This design was run with a modified .lib file in place of the original IHP SG13G2 PDK's. Gate delays, capacitances and power were changed (see the excerpt below), so these are not the results of the original IHP SG13G2. The PDK's .lef, .gds and wire RC files are unchanged.

`src/rtl/irr_pkg.sv`:
```
// Shared types and small decode helpers for the irrigation zone controller.
package irr_pkg;

  typedef enum logic [1:0] {EMPTY = 2'd0, LOW = 2'd1, MED = 2'd2, FULL = 2'd3} level_t;
  typedef enum logic [1:0] {NONE = 2'd0, SPRINK = 2'd1, DRIP = 2'd2} mode_t;
  typedef enum logic [1:0] {IDLE = 2'd0, RUN = 2'd1, GAP = 2'd2} zstate_t;

  function automatic int max3(input int a, input int b, input int c);
    int r;
    r = a;
    if (b > r) r = b;
    if (c > r) r = c;
    return r;
  endfunction

  // Invalid probe combinations fall through to EMPTY; callers qualify with level_bad().
  function automatic level_t decode_level(input logic h, input logic m, input logic l);
    level_t v;
    case ({h, m, l})
      3'b111:  v = FULL;
      3'b011:  v = MED;
      3'b001:  v = LOW;
      default: v = EMPTY;
    endcase
    return v;
  endfunction

  function automatic logic level_bad(input logic h, input logic m, input logic l);
    return (m & ~l) | (h & ~m);
  endfunction

  // Active-low {A,G,D}: D lit from LOW up, G from MED up, A only when FULL.
  function automatic logic [2:0] seg_pattern(input level_t lvl);
    logic [2:0] s;
    case (lvl)
      FULL:    s = 3'b000;
      MED:     s = 3'b100;
      LOW:     s = 3'b110;
      default: s = 3'b111;
    endcase
    return s;
  endfunction

  function automatic mode_t zone_mode(input logic sat, input logic moist, input logic hot,
                                      input level_t lvl);
    mode_t md;
    md = NONE;
    if (!sat && lvl != EMPTY) begin
      if (!moist)
        md = SPRINK;
      else if (!hot && (lvl == MED || lvl == FULL))
        md = SPRINK;
      else
        md = DRIP;
    end
    return md;
  endfunction

endpackage

```
`src/rtl/irrigation_zone_ctrl_if.sv`:
```
// Sensor pins in, valve / alarm / display drivers out, bundled for the zone controller.
interface irrigation_zone_ctrl_if #(
  parameter int N_ZONES = 2
);
  logic               h;
  logic               m;
  logic               l;
  logic               t;
  logic [N_ZONES-1:0] us;
  logic [N_ZONES-1:0] ua;
  logic               err_clr;
  logic               ve;
  logic [N_ZONES-1:0] bs;
  logic [N_ZONES-1:0] vs;
  logic               al;
  logic               erro;
  logic [2:0]         seg_n;

  modport master (
    output h, m, l, t, us, ua, err_clr,
    input  ve, bs, vs, al, erro, seg_n
  );

  modport slave (
    input  h, m, l, t, us, ua, err_clr,
    output ve, bs, vs, al, erro, seg_n
  );
endinterface

```
`src/rtl/irr_debounce.sv`:
```
// Two-flop synchroniser followed by a stability filter: output follows the
// synchronised input only after it has differed for DEB_CYCLES consecutive cycles.
module irr_debounce #(
  parameter int DEB_CYCLES = 4
) (
  input  logic clk,
  input  logic rst_n,
  input  logic din,
  output logic dout
);

  localparam int CW = (DEB_CYCLES > 1) ? $clog2(DEB_CYCLES) : 1;
  localparam logic [CW-1:0] LAST = CW'(DEB_CYCLES - 1);

  logic          s1;
  logic          s2;
  logic [CW-1:0] cnt;

  always_ff @(posedge clk or negedge rst_n) begin
    if (!rst_n) begin
      s1   <= 1'b0;
      s2   <= 1'b0;
      cnt  <= '0;
      dout <= 1'b0;
    end else begin
      s1 <= din;
      s2 <= s1;
      if (s2 == dout) begin
        cnt <= '0;
      end else if (cnt == LAST) begin
        dout <= s2;
        cnt  <= '0;
      end else begin
        cnt <= cnt + 1'b1;
      end
    end
  end

endmodule

```
`src/rtl/irrigation_zone_ctrl.sv`:
```
// Multi-zone irrigation controller: debounced sensors, tank fill with hysteresis,
// latched level-probe error, and a round-robin sprinkler/drip scheduler.
module irrigation_zone_ctrl
  import irr_pkg::*;
#(
  parameter int N_ZONES    = 2,
  parameter int DEB_CYCLES = 4,
  parameter int SPRINK_CYC = 1000,
  parameter int DRIP_CYC   = 3000,
  parameter int GAP_CYC    = 200
) (
  input logic                  clk,
  input logic                  rst_n,
  irrigation_zone_ctrl_if.slave bus
);

  localparam int CNT_W  = $clog2(max3(SPRINK_CYC, DRIP_CYC, GAP_CYC) + 1);
  localparam int ZW     = (N_ZONES > 1) ? $clog2(N_ZONES) : 1;
  localparam int SETTLE = DEB_CYCLES + 2;
  localparam int SW     = $clog2(SETTLE + 1);

  localparam logic [CNT_W-1:0] SPRINK_LD = CNT_W'(SPRINK_CYC - 1);
  localparam logic [CNT_W-1:0] DRIP_LD   = CNT_W'(DRIP_CYC - 1);
  localparam logic [CNT_W-1:0] GAP_LD    = CNT_W'(GAP_CYC - 1);
  localparam logic [ZW-1:0]    LAST_Z    = ZW'(N_ZONES - 1);

  logic               fh, fm, fl, ft;
  logic [N_ZONES-1:0] fus, fua;

  irr_debounce #(.DEB_CYCLES(DEB_CYCLES)) u_deb_h (.clk(clk), .rst_n(rst_n), .din(bus.h), .dout(fh));
  irr_debounce #(.DEB_CYCLES(DEB_CYCLES)) u_deb_m (.clk(clk), .rst_n(rst_n), .din(bus.m), .dout(fm));
  irr_debounce #(.DEB_CYCLES(DEB_CYCLES)) u_deb_l (.clk(clk), .rst_n(rst_n), .din(bus.l), .dout(fl));
  irr_debounce #(.DEB_CYCLES(DEB_CYCLES)) u_deb_t (.clk(clk), .rst_n(rst_n), .din(bus.t), .dout(ft));

  for (genvar g = 0; g < N_ZONES; g++) begin : g_zone_deb
    irr_debounce #(.DEB_CYCLES(DEB_CYCLES)) u_deb_us (
      .clk(clk), .rst_n(rst_n), .din(bus.us[g]), .dout(fus[g]));
    irr_debounce #(.DEB_CYCLES(DEB_CYCLES)) u_deb_ua (
      .clk(clk), .rst_n(rst_n), .din(bus.ua[g]), .dout(fua[g]));
  end

  // Filters start from 0 after reset; keep outputs and scheduler quiet until they have seen the pins.
  logic [SW-1:0] settle;
  logic          ready;

  always_ff @(posedge clk or negedge rst_n) begin
    if (!rst_n) begin
      settle <= '0;
      ready  <= 1'b0;
    end else if (!ready) begin
      if (settle == SW'(SETTLE)) ready  <= 1'b1;
      else                       settle <= settle + 1'b1;
    end
  end

  level_t lvl;
  logic   lvl_bad;
  logic   err_nxt;
  logic   erro_q, ve_q, al_q;
  logic [2:0] seg_q;

  assign lvl     = decode_level(fh, fm, fl);
  assign lvl_bad = level_bad(fh, fm, fl);

  // A bad combination wins over a simultaneous clear request.
  always_comb begin
    err_nxt = erro_q;
    if (ready && lvl_bad)
      err_nxt = 1'b1;
    else if (bus.err_clr && !lvl_bad)
      err_nxt = 1'b0;
  end

  always_ff @(posedge clk or negedge rst_n) begin
    if (!rst_n) begin
      erro_q <= 1'b0;
      ve_q   <= 1'b0;
      al_q   <= 1'b0;
      seg_q  <= 3'b111;
    end else begin
      erro_q <= err_nxt;
      ve_q   <= ready & ~err_nxt &
                ((lvl == LOW) | (lvl == EMPTY) | ((lvl == MED) & ve_q));
      al_q   <= ready & (err_nxt | (lvl == LOW) | (lvl == EMPTY));
      seg_q  <= (!ready || err_nxt) ? 3'b111 : seg_pattern(lvl);
    end
  end

  zstate_t          state_q, state_d;
  mode_t            mode_q, mode_d;
  logic [ZW-1:0]    zone_q, zone_d;
  logic [ZW-1:0]    rr_q, rr_d;
  logic [CNT_W-1:0] timer_q, timer_d;

  logic             pick_ok;
  logic [ZW-1:0]    pick_zone;
  mode_t            pick_mode;
  logic [ZW-1:0]    idx;
  mode_t            cand;

  // Round-robin scan starting at the pointer; first zone with a watering mode wins.
  always_comb begin
    pick_ok   = 1'b0;
    pick_zone = rr_q;
    pick_mode = NONE;
    idx       = '0;
    cand      = NONE;
    for (int i = 0; i < N_ZONES; i++) begin
      idx  = ZW'((int'(rr_q) + i) % N_ZONES);
      cand = zone_mode(fus[idx], fua[idx], ft, lvl);
      if (!pick_ok && cand != NONE) begin
        pick_ok   = 1'b1;
        pick_zone = idx;
        pick_mode = cand;
      end
    end
  end

  always_comb begin
    state_d = state_q;
    mode_d  = mode_q;
    zone_d  = zone_q;
    rr_d    = rr_q;
    timer_d = timer_q;
    case (state_q)
      IDLE: begin
        if (ready && !err_nxt && pick_ok) begin
          state_d = RUN;
          zone_d  = pick_zone;
          mode_d  = pick_mode;
          timer_d = (pick_mode == DRIP) ? DRIP_LD : SPRINK_LD;
        end
      end
      RUN: begin
        if (err_nxt || lvl == EMPTY || fus[zone_q] || timer_q == '0) begin
          state_d = GAP;
          mode_d  = NONE;
          timer_d = GAP_LD;
          rr_d    = (zone_q == LAST_Z) ? '0 : zone_q + 1'b1;
        end else begin
          timer_d = timer_q - 1'b1;
        end
      end
      GAP: begin
        if (timer_q == '0) state_d = IDLE;
        else               timer_d = timer_q - 1'b1;
      end
      default: state_d = IDLE;
    endcase
  end

  always_ff @(posedge clk or negedge rst_n) begin
    if (!rst_n) begin
      state_q <= IDLE;
      mode_q  <= NONE;
      zone_q  <= '0;
      rr_q    <= '0;
      timer_q <= '0;
    end else begin
      state_q <= state_d;
      mode_q  <= mode_d;
      zone_q  <= zone_d;
      rr_q    <= rr_d;
      timer_q <= timer_d;
    end
  end

  // Valves decode straight from state so an async reset shuts them immediately.
  logic [N_ZONES-1:0] bs_w, vs_w;

  always_comb begin
    bs_w = '0;
    vs_w = '0;
    if (state_q == RUN) begin
      if (mode_q == SPRINK)    bs_w[zone_q] = 1'b1;
      else if (mode_q == DRIP) vs_w[zone_q] = 1'b1;
    end
  end

  assign bus.bs    = bs_w;
  assign bus.vs    = vs_w;
  assign bus.ve    = ve_q;
  assign bus.al    = al_q;
  assign bus.erro  = erro_q;
  assign bus.seg_n = seg_q;

endmodule

```
`src/flat_wrapper.sv`:
```
// flat-port wrapper written by rule: the top's interface ports become plain ports
module irrigation_zone_ctrl_flat import irr_pkg::*;
#(
  parameter int N_ZONES    = 2,
  parameter int DEB_CYCLES = 4,
  parameter int SPRINK_CYC = 1000,
  parameter int DRIP_CYC   = 3000,
  parameter int GAP_CYC    = 200
)
  (clk, rst_n, bus_h, bus_m, bus_l, bus_t, bus_us, bus_ua, bus_err_clr, bus_ve, bus_bs, bus_vs, bus_al, bus_erro, bus_seg_n);
  irrigation_zone_ctrl_if #(.N_ZONES(N_ZONES)) bus_i ();
  input logic clk;
  input logic rst_n;
  input wire logic [$bits(bus_i.h)-1:0] bus_h;
  input wire logic [$bits(bus_i.m)-1:0] bus_m;
  input wire logic [$bits(bus_i.l)-1:0] bus_l;
  input wire logic [$bits(bus_i.t)-1:0] bus_t;
  input wire logic [$bits(bus_i.us)-1:0] bus_us;
  input wire logic [$bits(bus_i.ua)-1:0] bus_ua;
  input wire logic [$bits(bus_i.err_clr)-1:0] bus_err_clr;
  output wire logic [$bits(bus_i.ve)-1:0] bus_ve;
  output wire logic [$bits(bus_i.bs)-1:0] bus_bs;
  output wire logic [$bits(bus_i.vs)-1:0] bus_vs;
  output wire logic [$bits(bus_i.al)-1:0] bus_al;
  output wire logic [$bits(bus_i.erro)-1:0] bus_erro;
  output wire logic [$bits(bus_i.seg_n)-1:0] bus_seg_n;
  assign bus_i.h = bus_h;
  assign bus_i.m = bus_m;
  assign bus_i.l = bus_l;
  assign bus_i.t = bus_t;
  assign bus_i.us = bus_us;
  assign bus_i.ua = bus_ua;
  assign bus_i.err_clr = bus_err_clr;
  assign bus_ve = bus_i.ve;
  assign bus_bs = bus_i.bs;
  assign bus_vs = bus_i.vs;
  assign bus_al = bus_i.al;
  assign bus_erro = bus_i.erro;
  assign bus_seg_n = bus_i.seg_n;
  irrigation_zone_ctrl #(.N_ZONES(N_ZONES), .DEB_CYCLES(DEB_CYCLES), .SPRINK_CYC(SPRINK_CYC), .DRIP_CYC(DRIP_CYC), .GAP_CYC(GAP_CYC)) u_core (.clk(clk), .rst_n(rst_n), .bus(bus_i));
endmodule
```
`config.mk`:
```
export PLATFORM = ihp-sg13g2
export DESIGN_NAME = irrigation_zone_ctrl_flat
export DESIGN_NICKNAME = d
export VERILOG_FILES = /design/src/rtl/irr_pkg.sv /design/src/rtl/irrigation_zone_ctrl_if.sv /design/src/rtl/irr_debounce.sv /design/src/rtl/irrigation_zone_ctrl.sv /design/src/flat_wrapper.sv
export SDC_FILE = /design/constraint.sdc
export NUM_CORES = 1
export LEC_CHECK = 0
export BUFFER_PORTS_ARGS = -buffer_cell sg13g2_buf_2
export CAP_MARGIN = 20
export CORE_ASPECT_RATIO = 1.2
export CORE_UTILIZATION = 50
export DETAILED_ROUTE_END_ITERATION = 7
export LIB_FILES = /design/modified/sg13g2_stdcell_typ_1p20V_25C.lib
export PLACE_DENSITY_LB_ADDON = 0.08
export REMOVE_ABC_BUFFERS = 1
export SLEW_MARGIN = 40
export SYNTH_ARGS = -nofsm -noshare
export SYNTH_HDL_FRONTEND = slang
export SYNTH_HIERARCHICAL = 1
export SYNTH_SLANG_ARGS = --single-unit
```
`constraint.sdc`:
```
create_clock -name clk -period 1 [get_ports clk]
set_clock_uncertainty 0.1 [all_clocks]
set_input_delay 0.05 -clock clk [delete_from_list [all_inputs] [get_ports clk]]
set_output_delay 0.05 -clock clk [all_outputs]
set_load 0.01 [all_outputs]
```
`ihp-sg13g2_excerpts/config.mk`:
```
# From ihp-sg13g2/config.mk (excerpt)
# A value set with ?= is a default, which the design's own settings replace.
export DONT_USE_CELLS += \
sg13g2_lgcp_1 \
sg13g2_sighold \
sg13g2_slgcp_1 \
sg13g2_dfrbp_2
export MIN_ROUTING_LAYER    ?= Metal2
export MAX_ROUTING_LAYER    ?= Metal5
```
`ihp-sg13g2_excerpts/tech.lef`:
```
# From ihp-sg13g2/lef/sg13g2_tech.lef (excerpt)
LAYER Metal1
  TYPE ROUTING ;
  DIRECTION HORIZONTAL ;
  PITCH 0.42 ;
  WIDTH 0.16 ;
END Metal1
LAYER Metal2
  TYPE ROUTING ;
  DIRECTION VERTICAL ;
  PITCH 0.48 ;
  WIDTH 0.20 ;
END Metal2
LAYER Metal3
  TYPE ROUTING ;
  DIRECTION HORIZONTAL ;
  PITCH 0.42 ;
  WIDTH 0.20 ;
END Metal3
LAYER Metal4
  TYPE ROUTING ;
  DIRECTION VERTICAL ;
  PITCH 0.48 ;
  WIDTH 0.20 ;
END Metal4
LAYER Metal5
  TYPE ROUTING ;
  DIRECTION HORIZONTAL ;
  PITCH 0.42 ;
  WIDTH 0.20 ;
END Metal5
# From ihp-sg13g2/lef/sg13g2_stdcell.lef (excerpt)
SITE CoreSite
  CLASS CORE ;
  SIZE 0.48 BY 3.78 ;
END CoreSite
```
`ihp-sg13g2_excerpts/setRC.tcl`:
```
# From ihp-sg13g2/setRC.tcl (excerpt)
# kohm/um and pF/um, for estimates until the routed wires are extracted.
set_layer_rc -layer Metal2 -resistance 2.53519E-03 -capacitance 1.69121E-04
set_layer_rc -layer Metal3 -resistance 1.54329E-03 -capacitance 1.82832E-04
set_layer_rc -layer Metal4 -resistance 6.31424E-04 -capacitance 1.66454E-04
set_layer_rc -layer Metal5 -resistance 6.84051E-04 -capacitance 8.57431E-05
set_wire_rc -signal -resistance 2.07259E-03 -capacitance 1.73072E-04
set_wire_rc -clock -resistance 2.48603E-03 -capacitance 1.44812E-04
```
`ihp-sg13g2_excerpts/modified/cells.lib`:
```
/* modified .lib (not the original values) */
/* Excerpt of the modified library that the flow read. Cells: for some kinds of gate, the type with
   the most total area after synthesis (run 1). Some cells of the worst setup path after synthesis
   (run 1) are included. Some of that path's arcs have their delay table, with only the index points
   near the path's slews and loads. Of an arc's conditions, only those that set its delay on the
   path are kept. Further tables are examples, with their first few index points only. Other cells,
   attributes and tables are omitted. */
/* /design/modified/sg13g2_stdcell_typ_1p20V_25C.lib (modified) */
library (sg13g2_stdcell_typ_1p20V_25C) {
  delay_model : table_lookup;
  capacitive_load_unit (1,pf);
  leakage_power_unit : "1pW";
  time_unit : "1ns";
  voltage_unit : "1V";
  nom_voltage : 1.2;
  power_lut_template (POWER_7x7ds1) {
    variable_1 : input_transition_time;
    variable_2 : total_output_net_capacitance;
  }
  lu_table_template (TIMING_DELAY_7x7ds1) {
    variable_1 : input_net_transition;
    variable_2 : total_output_net_capacitance;
  }
  power_lut_template (passive_POWER_7x1ds1) {
    variable_1 : input_transition_time;
  }
  cell (sg13g2_a21oi_1) {
    area : 9.072;
    cell_leakage_power : 152.254;
    pin (Y) {
      direction : "output";
      function : "!((A1*A2)+B1)";
      max_capacitance : 0.3;
    }
    pin (A1) {
      direction : "input";
      capacitance : 0.00325503;
      rise_capacitance : 0.00322479;
      fall_capacitance : 0.00328527;
    }
    pin (A2) {
      direction : "input";
      capacitance : 0.00329345;
      rise_capacitance : 0.00334349;
      fall_capacitance : 0.00324341;
    }
    pin (B1) {
      direction : "input";
      capacitance : 0.00310855;
      rise_capacitance : 0.0031847;
      fall_capacitance : 0.00303241;
    }
  }
  cell (sg13g2_a221oi_1) {
    area : 14.5152;
    pin (Y) {
      direction : "output";
      function : "!((A1*A2)+(B1*B2)+C1)";
      max_capacitance : 0.3;
      timing () {
        related_pin : "B2";
        timing_sense : negative_unate;
        timing_type : combinational;
        when : "(A1 * !A2 * B1 * !C1)";
        cell_rise (TIMING_DELAY_7x7ds1) {
          index_1 ("0.0186, 0.0966, 0.174, 0.3294");
          index_2 ("0.001, 0.0234");
          values ( \
            "0.0729885, 0.208692", \
            "0.0926616, 0.229561", \
            "0.107093, 0.247752", \
            "0.12924, 0.282873" \
          );
        }
      }
    }
    pin (A1) {
      direction : "input";
      capacitance : 0.00320387;
      rise_capacitance : 0.00317655;
      fall_capacitance : 0.0032312;
    }
    pin (A2) {
      direction : "input";
      capacitance : 0.00324267;
      rise_capacitance : 0.00329482;
      fall_capacitance : 0.00319053;
    }
    pin (B1) {
      direction : "input";
      capacitance : 0.00315849;
      rise_capacitance : 0.00314951;
      fall_capacitance : 0.00316748;
    }
    pin (B2) {
      direction : "input";
      capacitance : 0.00326224;
      rise_capacitance : 0.00333207;
      fall_capacitance : 0.00319242;
    }
    pin (C1) {
      direction : "input";
      capacitance : 0.00308437;
      rise_capacitance : 0.00316804;
      fall_capacitance : 0.0030007;
    }
  }
  cell (sg13g2_and3_1) {
    area : 12.7008;
    cell_leakage_power : 230.259;
    pin (X) {
      direction : "output";
      function : "(A*B*C)";
      max_capacitance : 0.3;
      timing () {
        related_pin : "A";
        timing_sense : positive_unate;
        timing_type : combinational;
        cell_rise (TIMING_DELAY_7x7ds1) {
          index_1 ("0.0186, 0.0966");
          index_2 ("0.001, 0.0234");
          values ( \
            "0.0692233, 0.127441", \
            "0.093709, 0.15232" \
          );
        }
      }
    }
    pin (A) {
      direction : "input";
      capacitance : 0.00251036;
      rise_capacitance : 0.00250331;
      fall_capacitance : 0.0025174;
    }
    pin (B) {
      direction : "input";
      capacitance : 0.00248927;
      rise_capacitance : 0.00253096;
      fall_capacitance : 0.00244757;
    }
    pin (C) {
      direction : "input";
      capacitance : 0.00249726;
      rise_capacitance : 0.00255084;
      fall_capacitance : 0.00244367;
    }
  }
  cell (sg13g2_buf_2) {
    area : 9.072;
    cell_leakage_power : 323.15;
    pin (X) {
      direction : "output";
      function : "A";
      max_capacitance : 0.6;
      timing () {
        related_pin : "A";
        timing_sense : positive_unate;
        timing_type : combinational;
        cell_rise (TIMING_DELAY_7x7ds1) {
          index_1 ("0.0186, 0.0966");
          index_2 ("0.001, 0.0468");
          values ( \
            "0.0398085, 0.0896034", \
            "0.066391, 0.116953" \
          );
        }
      }
    }
    pin (A) {
      direction : "input";
      capacitance : 0.0031955;
      rise_capacitance : 0.00324886;
      fall_capacitance : 0.00314213;
    }
  }
  cell (sg13g2_dfrbpq_1) {
    area : 48.9888;
    cell_leakage_power : 770.879;
    pin (Q) {
      direction : "output";
      function : "IQ";
      max_capacitance : 0.3;
      timing () {
        related_pin : "CLK";
        timing_sense : non_unate;
        timing_type : rising_edge;
        cell_fall (TIMING_DELAY_7x7ds1) {
          index_1 ("0.0186, 0.0966");
          index_2 ("0.001, 0.0234, 0.039");
          values ( \
            "0.0956567, 0.129653, 0.151113", \
            "0.118974, 0.153049, 0.174594" \
          );
        }
      }
    }
    pin (CLK) {
      direction : "input";
      capacitance : 0.0034344;
      rise_capacitance : 0.00368199;
      fall_capacitance : 0.00314555;
      internal_power () {
        rise_power (passive_POWER_7x1ds1) {
          index_1 ("0.0186, 0.0966");
          values ( \
            "0.0135876, 0.0131124" \
          );
        }
      }
    }
    pin (D) {
      direction : "input";
      capacitance : 0.00176033;
      rise_capacitance : 0.00174782;
      fall_capacitance : 0.00177285;
    }
    pin (RESET_B) {
      direction : "input";
      capacitance : 0.00630746;
      rise_capacitance : 0.00631977;
      fall_capacitance : 0.00629719;
    }
    ff (IQ,IQN) {
      clear : "RESET_B'";
      clocked_on : "CLK";
      next_state : "D";
    }
  }
  cell (sg13g2_inv_1) {
    area : 5.4432;
    cell_leakage_power : 115.296;
    pin (Y) {
      direction : "output";
      function : "!(A)";
      max_capacitance : 0.3;
      timing () {
        related_pin : "A";
        timing_sense : negative_unate;
        timing_type : combinational;
        cell_rise (TIMING_DELAY_7x7ds1) {
          index_1 ("0.0186, 0.0966, 0.174");
          index_2 ("0.001, 0.0234");
          values ( \
            "0.0156292, 0.0645216", \
            "0.0302734, 0.096808", \
            "0.0375891, 0.122383" \
          );
        }
      }
    }
    pin (A) {
      direction : "input";
      capacitance : 0.00289612;
      rise_capacitance : 0.00294839;
      fall_capacitance : 0.00284387;
    }
  }
  cell (sg13g2_mux2_2) {
    area : 19.9584;
    cell_leakage_power : 813.438;
    pin (X) {
      direction : "output";
      function : "(!S*A0)+(S*A1)";
      max_capacitance : 0.6;
      timing () {
        related_pin : "A0";
        timing_sense : positive_unate;
        timing_type : combinational;
        cell_rise (TIMING_DELAY_7x7ds1) {
          index_1 ("0.0186, 0.0966, 0.174");
          index_2 ("0.001, 0.0468, 0.078");
          values ( \
            "0.0603076, 0.112401, 0.142023", \
            "0.0855516, 0.137944, 0.167517", \
            "0.103891, 0.157384, 0.186947" \
          );
        }
      }
    }
    pin (A0) {
      direction : "input";
      capacitance : 0.00288296;
      rise_capacitance : 0.00292401;
      fall_capacitance : 0.0028419;
    }
    pin (A1) {
      direction : "input";
      capacitance : 0.00299028;
      rise_capacitance : 0.00303148;
      fall_capacitance : 0.00294909;
    }
    pin (S) {
      direction : "input";
      capacitance : 0.00524387;
      rise_capacitance : 0.00529214;
      fall_capacitance : 0.00519558;
    }
  }
  cell (sg13g2_nand2_1) {
    area : 7.2576;
    cell_leakage_power : 117.806;
    pin (Y) {
      direction : "output";
      function : "!(A*B)";
      max_capacitance : 0.3;
    }
    pin (A) {
      direction : "input";
      capacitance : 0.0024819;
      rise_capacitance : 0.00251777;
      fall_capacitance : 0.00244603;
    }
    pin (B) {
      direction : "input";
      capacitance : 0.00256118;
      rise_capacitance : 0.00266259;
      fall_capacitance : 0.00245977;
    }
  }
  cell (sg13g2_nand3_1) {
    area : 9.072;
    pin (Y) {
      direction : "output";
      function : "!(A*B*C)";
      max_capacitance : 0.3;
      timing () {
        related_pin : "A";
        timing_sense : negative_unate;
        timing_type : combinational;
        cell_fall (TIMING_DELAY_7x7ds1) {
          index_1 ("0.174, 0.3294");
          index_2 ("0.001, 0.0234, 0.039");
          values ( \
            "0.0607996, 0.179154, 0.24692", \
            "0.0767837, 0.220957, 0.295448" \
          );
        }
      }
    }
    pin (A) {
      direction : "input";
      capacitance : 0.0024766;
      rise_capacitance : 0.00250754;
      fall_capacitance : 0.00244567;
    }
    pin (B) {
      direction : "input";
      capacitance : 0.00258816;
      rise_capacitance : 0.00267882;
      fall_capacitance : 0.0024975;
    }
    pin (C) {
      direction : "input";
      capacitance : 0.00256209;
      rise_capacitance : 0.00266621;
      fall_capacitance : 0.00245796;
    }
  }
  cell (sg13g2_nor2_1) {
    area : 7.2576;
    cell_leakage_power : 145.945;
    pin (Y) {
      direction : "output";
      function : "!(A+B)";
      max_capacitance : 0.3;
      timing () {
        related_pin : "B";
        timing_sense : negative_unate;
        timing_type : combinational;
        cell_fall (TIMING_DELAY_7x7ds1) {
          index_1 ("0.0966, 0.174, 0.3294");
          index_2 ("0.001, 0.0234, 0.039");
          values ( \
            "0.0423326, 0.117385, 0.154047", \
            "0.0534527, 0.151074, 0.194224", \
            "0.0674918, 0.201448, 0.25706" \
          );
        }
      }
      internal_power () {
        related_pin : "B";
        rise_power (POWER_7x7ds1) {
          index_1 ("0.0186, 0.0966");
          index_2 ("0.001, 0.0234, 0.039");
          values ( \
            "0.00264085, 0.00313479, 0.00313775", \
            "0.00254223, 0.00283533, 0.00287733" \
          );
        }
      }
    }
    pin (A) {
      direction : "input";
      capacitance : 0.00383126;
      rise_capacitance : 0.00379535;
      fall_capacitance : 0.00386717;
    }
    pin (B) {
      direction : "input";
      capacitance : 0.00367802;
      rise_capacitance : 0.00377089;
      fall_capacitance : 0.00358513;
    }
  }
  cell (sg13g2_nor3_2) {
    area : 16.3296;
    pin (Y) {
      direction : "output";
      function : "!(A+B+C)";
      max_capacitance : 0.6;
      timing () {
        related_pin : "B";
        timing_sense : negative_unate;
        timing_type : combinational;
        cell_rise (TIMING_DELAY_7x7ds1) {
          index_1 ("0.0186, 0.0966");
          index_2 ("0.001, 0.0468");
          values ( \
            "0.0634036, 0.264007", \
            "0.0874587, 0.292518" \
          );
        }
      }
    }
    pin (A) {
      direction : "input";
      capacitance : 0.00725721;
      rise_capacitance : 0.00717433;
      fall_capacitance : 0.00734009;
    }
    pin (B) {
      direction : "input";
      capacitance : 0.00724727;
      rise_capacitance : 0.00724519;
      fall_capacitance : 0.00724933;
    }
    pin (C) {
      direction : "input";
      capacitance : 0.00702053;
      rise_capacitance : 0.00723637;
      fall_capacitance : 0.00680468;
    }
  }
  cell (sg13g2_o21ai_1) {
    area : 9.072;
    cell_leakage_power : 159.566;
    pin (Y) {
      direction : "output";
      function : "!((A1+A2)*B1)";
      max_capacitance : 0.3;
      timing () {
        related_pin : "A1";
        timing_sense : negative_unate;
        timing_type : combinational;
        cell_rise (TIMING_DELAY_7x7ds1) {
          index_1 ("0.0186, 0.0966");
          index_2 ("0.001, 0.0234, 0.039");
          values ( \
            "0.0447838, 0.14983, 0.221759", \
            "0.0638834, 0.171541, 0.24366" \
          );
        }
      }
    }
    pin (A1) {
      direction : "input";
      capacitance : 0.00306811;
      rise_capacitance : 0.0031524;
      fall_capacitance : 0.00298382;
    }
    pin (A2) {
      direction : "input";
      capacitance : 0.00303995;
      rise_capacitance : 0.00321006;
      fall_capacitance : 0.00286983;
    }
    pin (B1) {
      direction : "input";
      capacitance : 0.00292076;
      rise_capacitance : 0.00300265;
      fall_capacitance : 0.00283887;
    }
  }
  cell (sg13g2_or2_1) {
    area : 9.072;
    cell_leakage_power : 196.47;
    pin (X) {
      direction : "output";
      function : "(A+B)";
      max_capacitance : 0.3;
      timing () {
        related_pin : "A";
        timing_sense : positive_unate;
        timing_type : combinational;
        cell_rise (TIMING_DELAY_7x7ds1) {
          index_1 ("0.0186, 0.0966, 0.174");
          index_2 ("0.001, 0.0234");
          values ( \
            "0.0450934, 0.0978728", \
            "0.0748243, 0.128022", \
            "0.0939976, 0.147891" \
          );
        }
      }
    }
    pin (A) {
      direction : "input";
      capacitance : 0.00293781;
      rise_capacitance : 0.00292657;
      fall_capacitance : 0.00294905;
    }
    pin (B) {
      direction : "input";
      capacitance : 0.00273357;
      rise_capacitance : 0.00279526;
      fall_capacitance : 0.00267187;
    }
  }
  cell (sg13g2_xnor2_1) {
    area : 14.5152;
    cell_leakage_power : 383.691;
    pin (Y) {
      direction : "output";
      function : "!(A^B)";
      max_capacitance : 0.3;
      timing () {
        related_pin : "A";
        timing_sense : non_unate;
        timing_type : combinational;
        cell_rise (TIMING_DELAY_7x7ds1) {
          index_1 ("0.0186, 0.0966");
          index_2 ("0.001, 0.0234, 0.039");
          values ( \
            "0.0364454, 0.124898, 0.185152", \
            "0.0548983, 0.146451, 0.206949" \
          );
        }
      }
      internal_power () {
        related_pin : "B";
        rise_power (POWER_7x7ds1) {
          index_1 ("0.0186, 0.0966");
          index_2 ("0.001, 0.0234");
          values ( \
            "0.0104206, 0.0103773", \
            "0.00997889, 0.0101854" \
          );
        }
      }
    }
    pin (A) {
      direction : "input";
      capacitance : 0.00579044;
      rise_capacitance : 0.00582463;
      fall_capacitance : 0.00575626;
    }
    pin (B) {
      direction : "input";
      capacitance : 0.00524096;
      rise_capacitance : 0.0052629;
      fall_capacitance : 0.00521902;
    }
  }
}
```
Results with the modified .lib:
## Use of the excerpt's cells after synthesis (run 1)

Instances and area:

| library cell | number | area (um^2) |
|---|---|---|
| dfrbpq_1 | 68 | 3,331.2 |
| nor2_1 | 37 | 268.5 |
| xnor2_1 | 18 | 261.3 |
| mux2_2 | 8 | 159.7 |
| nand2_1 | 20 | 145.2 |
| o21ai_1 | 15 | 136.1 |
| a21oi_1 | 11 | 99.8 |
| inv_1 | 16 | 87.1 |
| nand3_1 | 8 | 72.6 |
| and3_1 | 4 | 50.8 |
| nor3_2 | 2 | 32.7 |
| a221oi_1 | 2 | 29.0 |
| or2_1 | 2 | 18.1 |
| buf_2 | 1 | 9.1 |
| types not in the excerpt (16) | 60 | 649.4 |
| total | 272 | 5,350.5 |

## Slew, load and delay along the worst setup path after synthesis (run 1)

OpenSTA, ideal clock, no wires.

| launch | value |
|---|---|
| kind | register to register |
| clock arrival at the launching flip-flop | 0.0000 ns |

Arc by arc:

| library cell | timing arc | edge in and out | input transition (ns) | fanout | load capacitance (pF) | arc delay (ns) | output arrival (ns) |
|---|---|---|---|---|---|---|---|
| dfrbpq_1 | CLK->Q | rise->fall | 0.0000 | 6 | 0.0233 | 0.1240 | 0.1240 |
| nor4_2 | A->Y | fall->rise | 0.0487 | 8 | 0.0217 | 0.2407 | 0.3647 |
| nand3_1 | A->Y | rise->fall | 0.2359 | 6 | 0.0156 | 0.1509 | 0.5156 |
| a221oi_1 | B2->Y | fall->rise | 0.1278 | 4 | 0.0130 | 0.1726 | 0.6881 |
| nor2_1 | B->Y | rise->fall | 0.1584 | 1 | 0.0072 | 0.0772 | 0.7653 |
| nor3_2 | B->Y | fall->rise | 0.0542 | 1 | 0.0029 | 0.0828 | 0.8481 |
| a21o_1 | B1->X | rise->rise | 0.0574 | 1 | 0.0018 | 0.0490 | 0.8972 |

| at the end point | value |
|---|---|
| arrival time | 0.8972 ns |
| required time | 0.8290 ns |
| path slack | -0.0681 ns |

Results with the modified .lib:
==> results.ini, run 1 <==
[status]
status=finished, violations left
violations=max-fanout violations

[power_and_ir_drop]
max-vdd-ir-drop_uv=26400
p_comb_frac=0.149
p_clk_frac=0.235
p_per_area_nw_per_um2=1390
power_mw=9.13
internal_power_mw=7.40
p_leak_nw=440
p_sw_frac=0.189
p_sw_mw=1.73
p_seq_frac=0.616

[clock_tree]
clk_path_buf_depth=2
htree_levels=4
root_buffer=buf_4
cts_inserted_buffers=17
cts_tree=built
clk_latency_ns=0.24
clock_sink_count=68
cts.reportedPaths.clkPinSlew_ns=0.02

[detailed_routing]
drcViolationCount=0
finalWirelength_um=7590
viasPerCell=5.58
ant_nets=0
firstDrtPassIters=4
drtIter0Drc=144
vias=2092
wire_per_inst_um=20.2

[grt]
grt-ovfl-total=0
grt_pass1_vias=2218
grt_max_degree=17
grt_first_pass_wirelength_um=13000
grt_usage=0.0613
antenna_found_initial=0

[final_layout]
insertedDiodeCount=0
final_cell_mix=dfrbpq_1, buf_2, nor2_1
fin_nets=376
final_common_cell=dfrbpq_1
area_delta_synth_final_pct=23.2
layout-drive-gt1-share=0.243

[placement]
dp_hpwl_um=5490
gp_congestion=0.467
io_buffer_count=20

[yosys]
syn_avg_cell_area_um2=19.7
syn_inst=272
synth_cell_types=30
ys.flop_type=dfrbpq_1
synth_area_um2=5350
ys_ff_latch=68
ys_seq_area_frac=0.623
yosys_warnings=12

[floorplanning]
tapCellCount=0
coreArea_um2=10300
die_w_um=129
pin_count=21
start_util=0.519
die_height_um=148
std_cell_rows=29
die_area_um2=19200

[setup_path]
cp-endpoint=u_core/timer_q[6]
timing.rr.start=u_core/timer_q[0]
r2r_cells=8
r2r_slack_ns=0.05
crit_arrival_ns=1.02
endpoint_kind=flop
worst_setup_path_start_kind=flop
crit_type=flop to flop
critPathMaxFanout=8
r2r_end=u_core/timer_q[6]
crit_required_ns=1.07
crit_start=u_core/timer_q[0]

[timing]
period_share=0.948
clock.fmax_ghz=1.05
setup-violations-final=0
period_needed_ns=0.948
drv_fanout=1
worst_pin_slew_ns=0.215
rsz0062_at_grt=yes
drv_slew=0
slew_headroom=0.914
hold_viol_final=0
setup-tns-final_ns=0

[run]
drv_cap=0

[min_path]
hp-class=flop to flop

## how the worst min path moves through the flow
| stage | from | depth (start not counted) | slack (ns) | end |
|---|---|---|---|---|
| 6_report | u_core/u_deb_l/s1 | 0 | 0.02 | u_core/u_deb_l/s2 |
| 5_1_grt | bus_h | 2 | 0.008 | u_core/u_deb_h/s1 |
| 2_1_floorplan | bus_ua[0] | 0 | -0.03 | u_core/g_zone_deb[0].u_deb_ua/s1 |
| 3_5_place_dp | bus_m | 1 | 0.01 | u_core/u_deb_m/s1 |
| 4_1_cts | bus_ua[1] | 2 | 0.01 | u_core/g_zone_deb[1].u_deb_ua/s1 |
| 3_3_place_gp | bus_us[1] | 1 | 0.01 | u_core/g_zone_deb[1].u_deb_us/s1 |
## layout make-up
type	instances	area (µm²)
clock buffers	29	501
fillers	499	3720
inverters	16	87.1
multi-input cells	187	1970
flip-flops and latches	68	3330
repair buffers	75	702
## Yosys cell counts (all sizes together), types with 6 or more instances
cell type / number / area share
nor2b: 9 / 0.015
nand2: 28 / 0.043
o21ai: 15 / 0.025
a21o: 6 / 0.014
dfrbpq: 68 / 0.62
inv: 16 / 0.016
nor3: 8 / 0.016
nor2: 38 / 0.052
xnor2: 18 / 0.049
a21oi: 12 / 0.021
nand2b: 8 / 0.014
nand3: 8 / 0.014
mux2: 9 / 0.033
and2: 6 / 0.011
## power groups by stage
stage	combinational [mW]	clock (mW)	sequential, mW
after floorplan	0.912	0	5.66
after global placement	1.31	0	5.64
after detailed placement	1.32	0	5.65
after CTS	1.36	2.20	5.62
after global routing	1.51	2.31	5.67
final	1.36	2.15	5.62
## worst max-delay path, cell delays in order, from the launching register on
cell	delay, ns
dfrbpq_1	0.12
nor4_2	0.13
buf_2	0.08
nand3_1	0.05
buf_4	0.07
and2_2	0.07
a21oi_2	0.11
or2_1	0.09
a21o_1	0.06
## layer usage
metal / vias up / wire, µm / track usage
Metal1: 1166 / - / -
Metal3: 45 / 2910 / 0.0858
Metal4: 0 / 320 / 0.00409
Metal5: - / 0 / 0
Metal2: 881 / 4350 / 0.164
## cell families (layout without fill, tap and decap cells)
group	after synthesis	in the layout	share of synthesized area
XOR/XNOR	18	18	0.0488
multiplexers	9	9	0.0332
flip-flops	68	68	0.623
AO/OA/AOI/OAI	40	40	0.0766
buffers and inverters	17	120	0.0180
AND/OR/NAND/NOR	120	120	0.201
## registers in the layout (all words and copies together) (netlist names), 2 cells and up
signal,count
u_core/g_zone_deb.u_deb_ua/cnt,4
u_core/g_zone_deb.u_deb_us/s2,2
u_core/g_zone_deb.u_deb_us/cnt,4
u_core/u_deb_l/cnt,2
u_core/g_zone_deb.u_deb_ua/s2,2
u_core/g_zone_deb.u_deb_us/s1,2
u_core/u_deb_t/cnt,2
u_core/g_zone_deb.u_deb_ua/s1,2
u_core/state_q,2
u_core/u_deb_h/cnt,2
u_core/u_deb_m/cnt,2
u_core/g_zone_deb.u_deb_us/dout,2
u_core/bus.seg_n,3
u_core/settle,3
u_core/timer_q,12
u_core/mode_q,2
u_core/g_zone_deb.u_deb_ua/dout,2
## through the flow
stage / cell area, µm² / utilization / hold slack [ns] / instances / setup WS [ns]
2_1_floorplan: 5340 / - / -0.0300 / 271 / -0.0685
3_3_place_gp: 5840 / 0.567 / 0.0109 / 332 / -0.00852
3_5_place_dp: 5840 / 0.567 / 0.0112 / 332 / -0.0115
4_1_cts: 6520 / 0.632 / 0.0136 / 371 / 0.00715
5_1_grt: 6590 / 0.639 / 0.00820 / 375 / -0.0345
6_report: 6590 / 0.639 / 0.0168 / 375 / 0.0516
## repair_timing
item,CTS,global route
setup endpoints to repair,2,13
hold endpoints to repair,19,0
setup buffers,0,4
pin swaps,0,6
hold buffers,10,0
gates resized for setup,1,9
Power figures use the tool's default switching activity.
==> run 2: changes to the inputs <==
Settings changed: CTS_CLUSTER_SIZE from default to 5, SETUP_SLACK_MARGIN from default to 0.15.
Results with the modified .lib:
==> run 2 against run 1 <==
Compared with the run above:
- the flow still finishes with violations (max-fanout violations)
- clock-buffer cell count is the same
- clock power about the same
- sequential cell count did not move
- combinational power increased by 6%
- total power grew 0.92%
- via count is 6.7% higher
- die area stayed put
- register-to-register slack is essentially flat
- worst setup slack got worse by 0.0050 ns
- wire length rose by 7.4%
- first-iteration DRC count rose by 22%
- non-clock buffer count rose by 26
- highest routed layer unchanged
==> results.ini, run 2 (synthesis results as in run 1) <==
[timing]
rsz0062_at_grt=yes
clock.fmax_ghz=1.05
setup-violations-final=0
hold_viol_final=0
period_share=0.953
drv_fanout=1
worst_pin_slew_ns=0.257
period_needed_ns=0.953
slew_headroom=0.898
drv_slew=0

[clock_tree]
clk_path_buf_depth=2
cts_inserted_buffers=17
clock_sink_count=68
cts.reportedPaths.clkPinSlew_ns=0.02
htree_levels=4
clk_latency_ns=0.25
root_buffer=buf_4
cts_tree=built

[detailed_routing]
finalWirelength_um=8150
viasPerCell=5.57
wl_metal4_um=426
wl_metal2_um=4700
firstDrtPassIters=4
drcViolationCount=0
drtIter0Drc=175
ant_nets=0
vias=2233
wire_per_inst_um=20.3
route.metal3.wl_um=3020
topRoutingLayerUsed=Metal4

[final_layout]
final_cell_mix=dfrbpq_1, buf_1, buf_2
reg_top3=u_core/timer_q: 12 flops, u_core/g_zone_deb.u_deb_ua/cnt: 4 flops, u_core/g_zone_deb.u_deb_us/cnt: 4 flops
area_delta_synth_final_pct=29.4
final_common_cell=dfrbpq_1
insertedDiodeCount=0
largest_reg_flops=12
layout-drive-gt1-share=0.309
top_register=u_core/timer_q
fin_nets=402
fin_cells=401

[floorplanning]
start_util=0.519
pin_count=21
std_cell_rows=29
die_height_um=148
coreArea_um2=10300
die_w_um=129
tapCellCount=0
die_area_um2=19200

[status]
violations=max-fanout violations
status=finished, violations left

[placement]
io_buffer_count=20
gp_congestion=0.467
dpl.cell_count=332
dp_hpwl_um=5490

[setup_path]
critPathMaxStageDelay_ns=0.13
crit_required_ns=1.07
crit_arrival_ns=1.02
endpoint_kind=flop
crit_type=flop to flop
cp_cell_sequence=nor4_2 -> buf_1 -> nand3_1 -> buf_4 -> and2_2 -> a21oi_2 -> buf_2 -> o21ai_1 -> a22oi_1
critPathSlowestCell=nor4_2
critPathMaxFanout=7
cp_top_family=simple AND/OR/NAND/NOR gates
worst-path-buf-inv=3
worst_setup_path_start_kind=flop

[power_and_ir_drop]
max-vdd-ir-drop_uv=26400
power_mw=9.21
p_per_area_nw_per_um2=1330
p_leak_nw=419

[grt]
grt_usage=0.0650
grt_max_degree=17
antenna_found_initial=0
grt_first_pass_wirelength_um=13800
grt-ovfl-total=0
grt_pass1_vias=2342

[run]
drv_cap=0

[min_path]
hp-class=flop to flop

-- run 2: changes by cell type in the layout (fill, tap and decap cells not counted), sizes merged --
cell	change
buf	+27
dlygate4sd3	-1
-- run 2: path summary, 6_finish.rpt --
kind,from,to,slack [ns],cells after the start
worst max-delay path,u_core/timer_q[4],u_core/timer_q[1],0.05,9
worst min-delay path,u_core/u_deb_l/s1,u_core/u_deb_l/s2,0.02,0
worst max register to register,u_core/timer_q[4],u_core/timer_q[1],0.05,9
worst min register to register,u_core/u_deb_l/s1,u_core/u_deb_l/s2,0.02,0
max in group asynchronous,rst_n,u_core/bus.seg_n[2],0.39,4
min in group asynchronous,rst_n,u_core/g_zone_deb[0].u_deb_us/s1,0.12,2
-- run 2: cell type report --
cell class / count / area (µm²)
Clock buffer: 29 / 501
Fill cell: 475 / 3390
Inverter: 16 / 99.8
Sequential cell: 68 / 3340
Multi-Input combinational cell: 187 / 2030
Timing Repair Buffer: 101 / 947
-- run 2: what timing repair did --
action	CTS	global route
gates cloned	0	0
resized for setup	30	14
hold endpoints to repair	18	0
pin swaps	19	14
setup buffers	21	10
hold buffers	9	0
endpoints found under the setup margin	21	22
-- run 2: metrics by stage --
stage                     worst slack (ns)  utilization  instance area [µm²]  setup TNS, ns  hold WS [ns]
after floorplan                    -0.0685            -                 5340         -0.195       -0.0300
after global placement            -0.00852        0.567                 5840        -0.0113        0.0109
after detailed placement           -0.0115        0.567                 5840        -0.0115        0.0112
after CTS                           0.0611        0.657                 6770              0        0.0131
after global routing               -0.0205        0.671                 6920        -0.0684       0.00820
final                               0.0466        0.671                 6920              0        0.0168
-- run 2: power by group --
group / switching [mW] / total, mW / internal [mW]
Sequential: 0.250 / 5.63 / 5.38
Combinational: 0.636 / 1.44 / 0.799
Clock: 0.877 / 2.15 / 1.27
-- run 2: metal layers --
metal / vias to the layer above / track usage
Metal5: - / 0
Metal4: 0 / 0.00506
Metal3: 57 / 0.0889
Metal2: 955 / 0.175
Metal1: 1221 / -
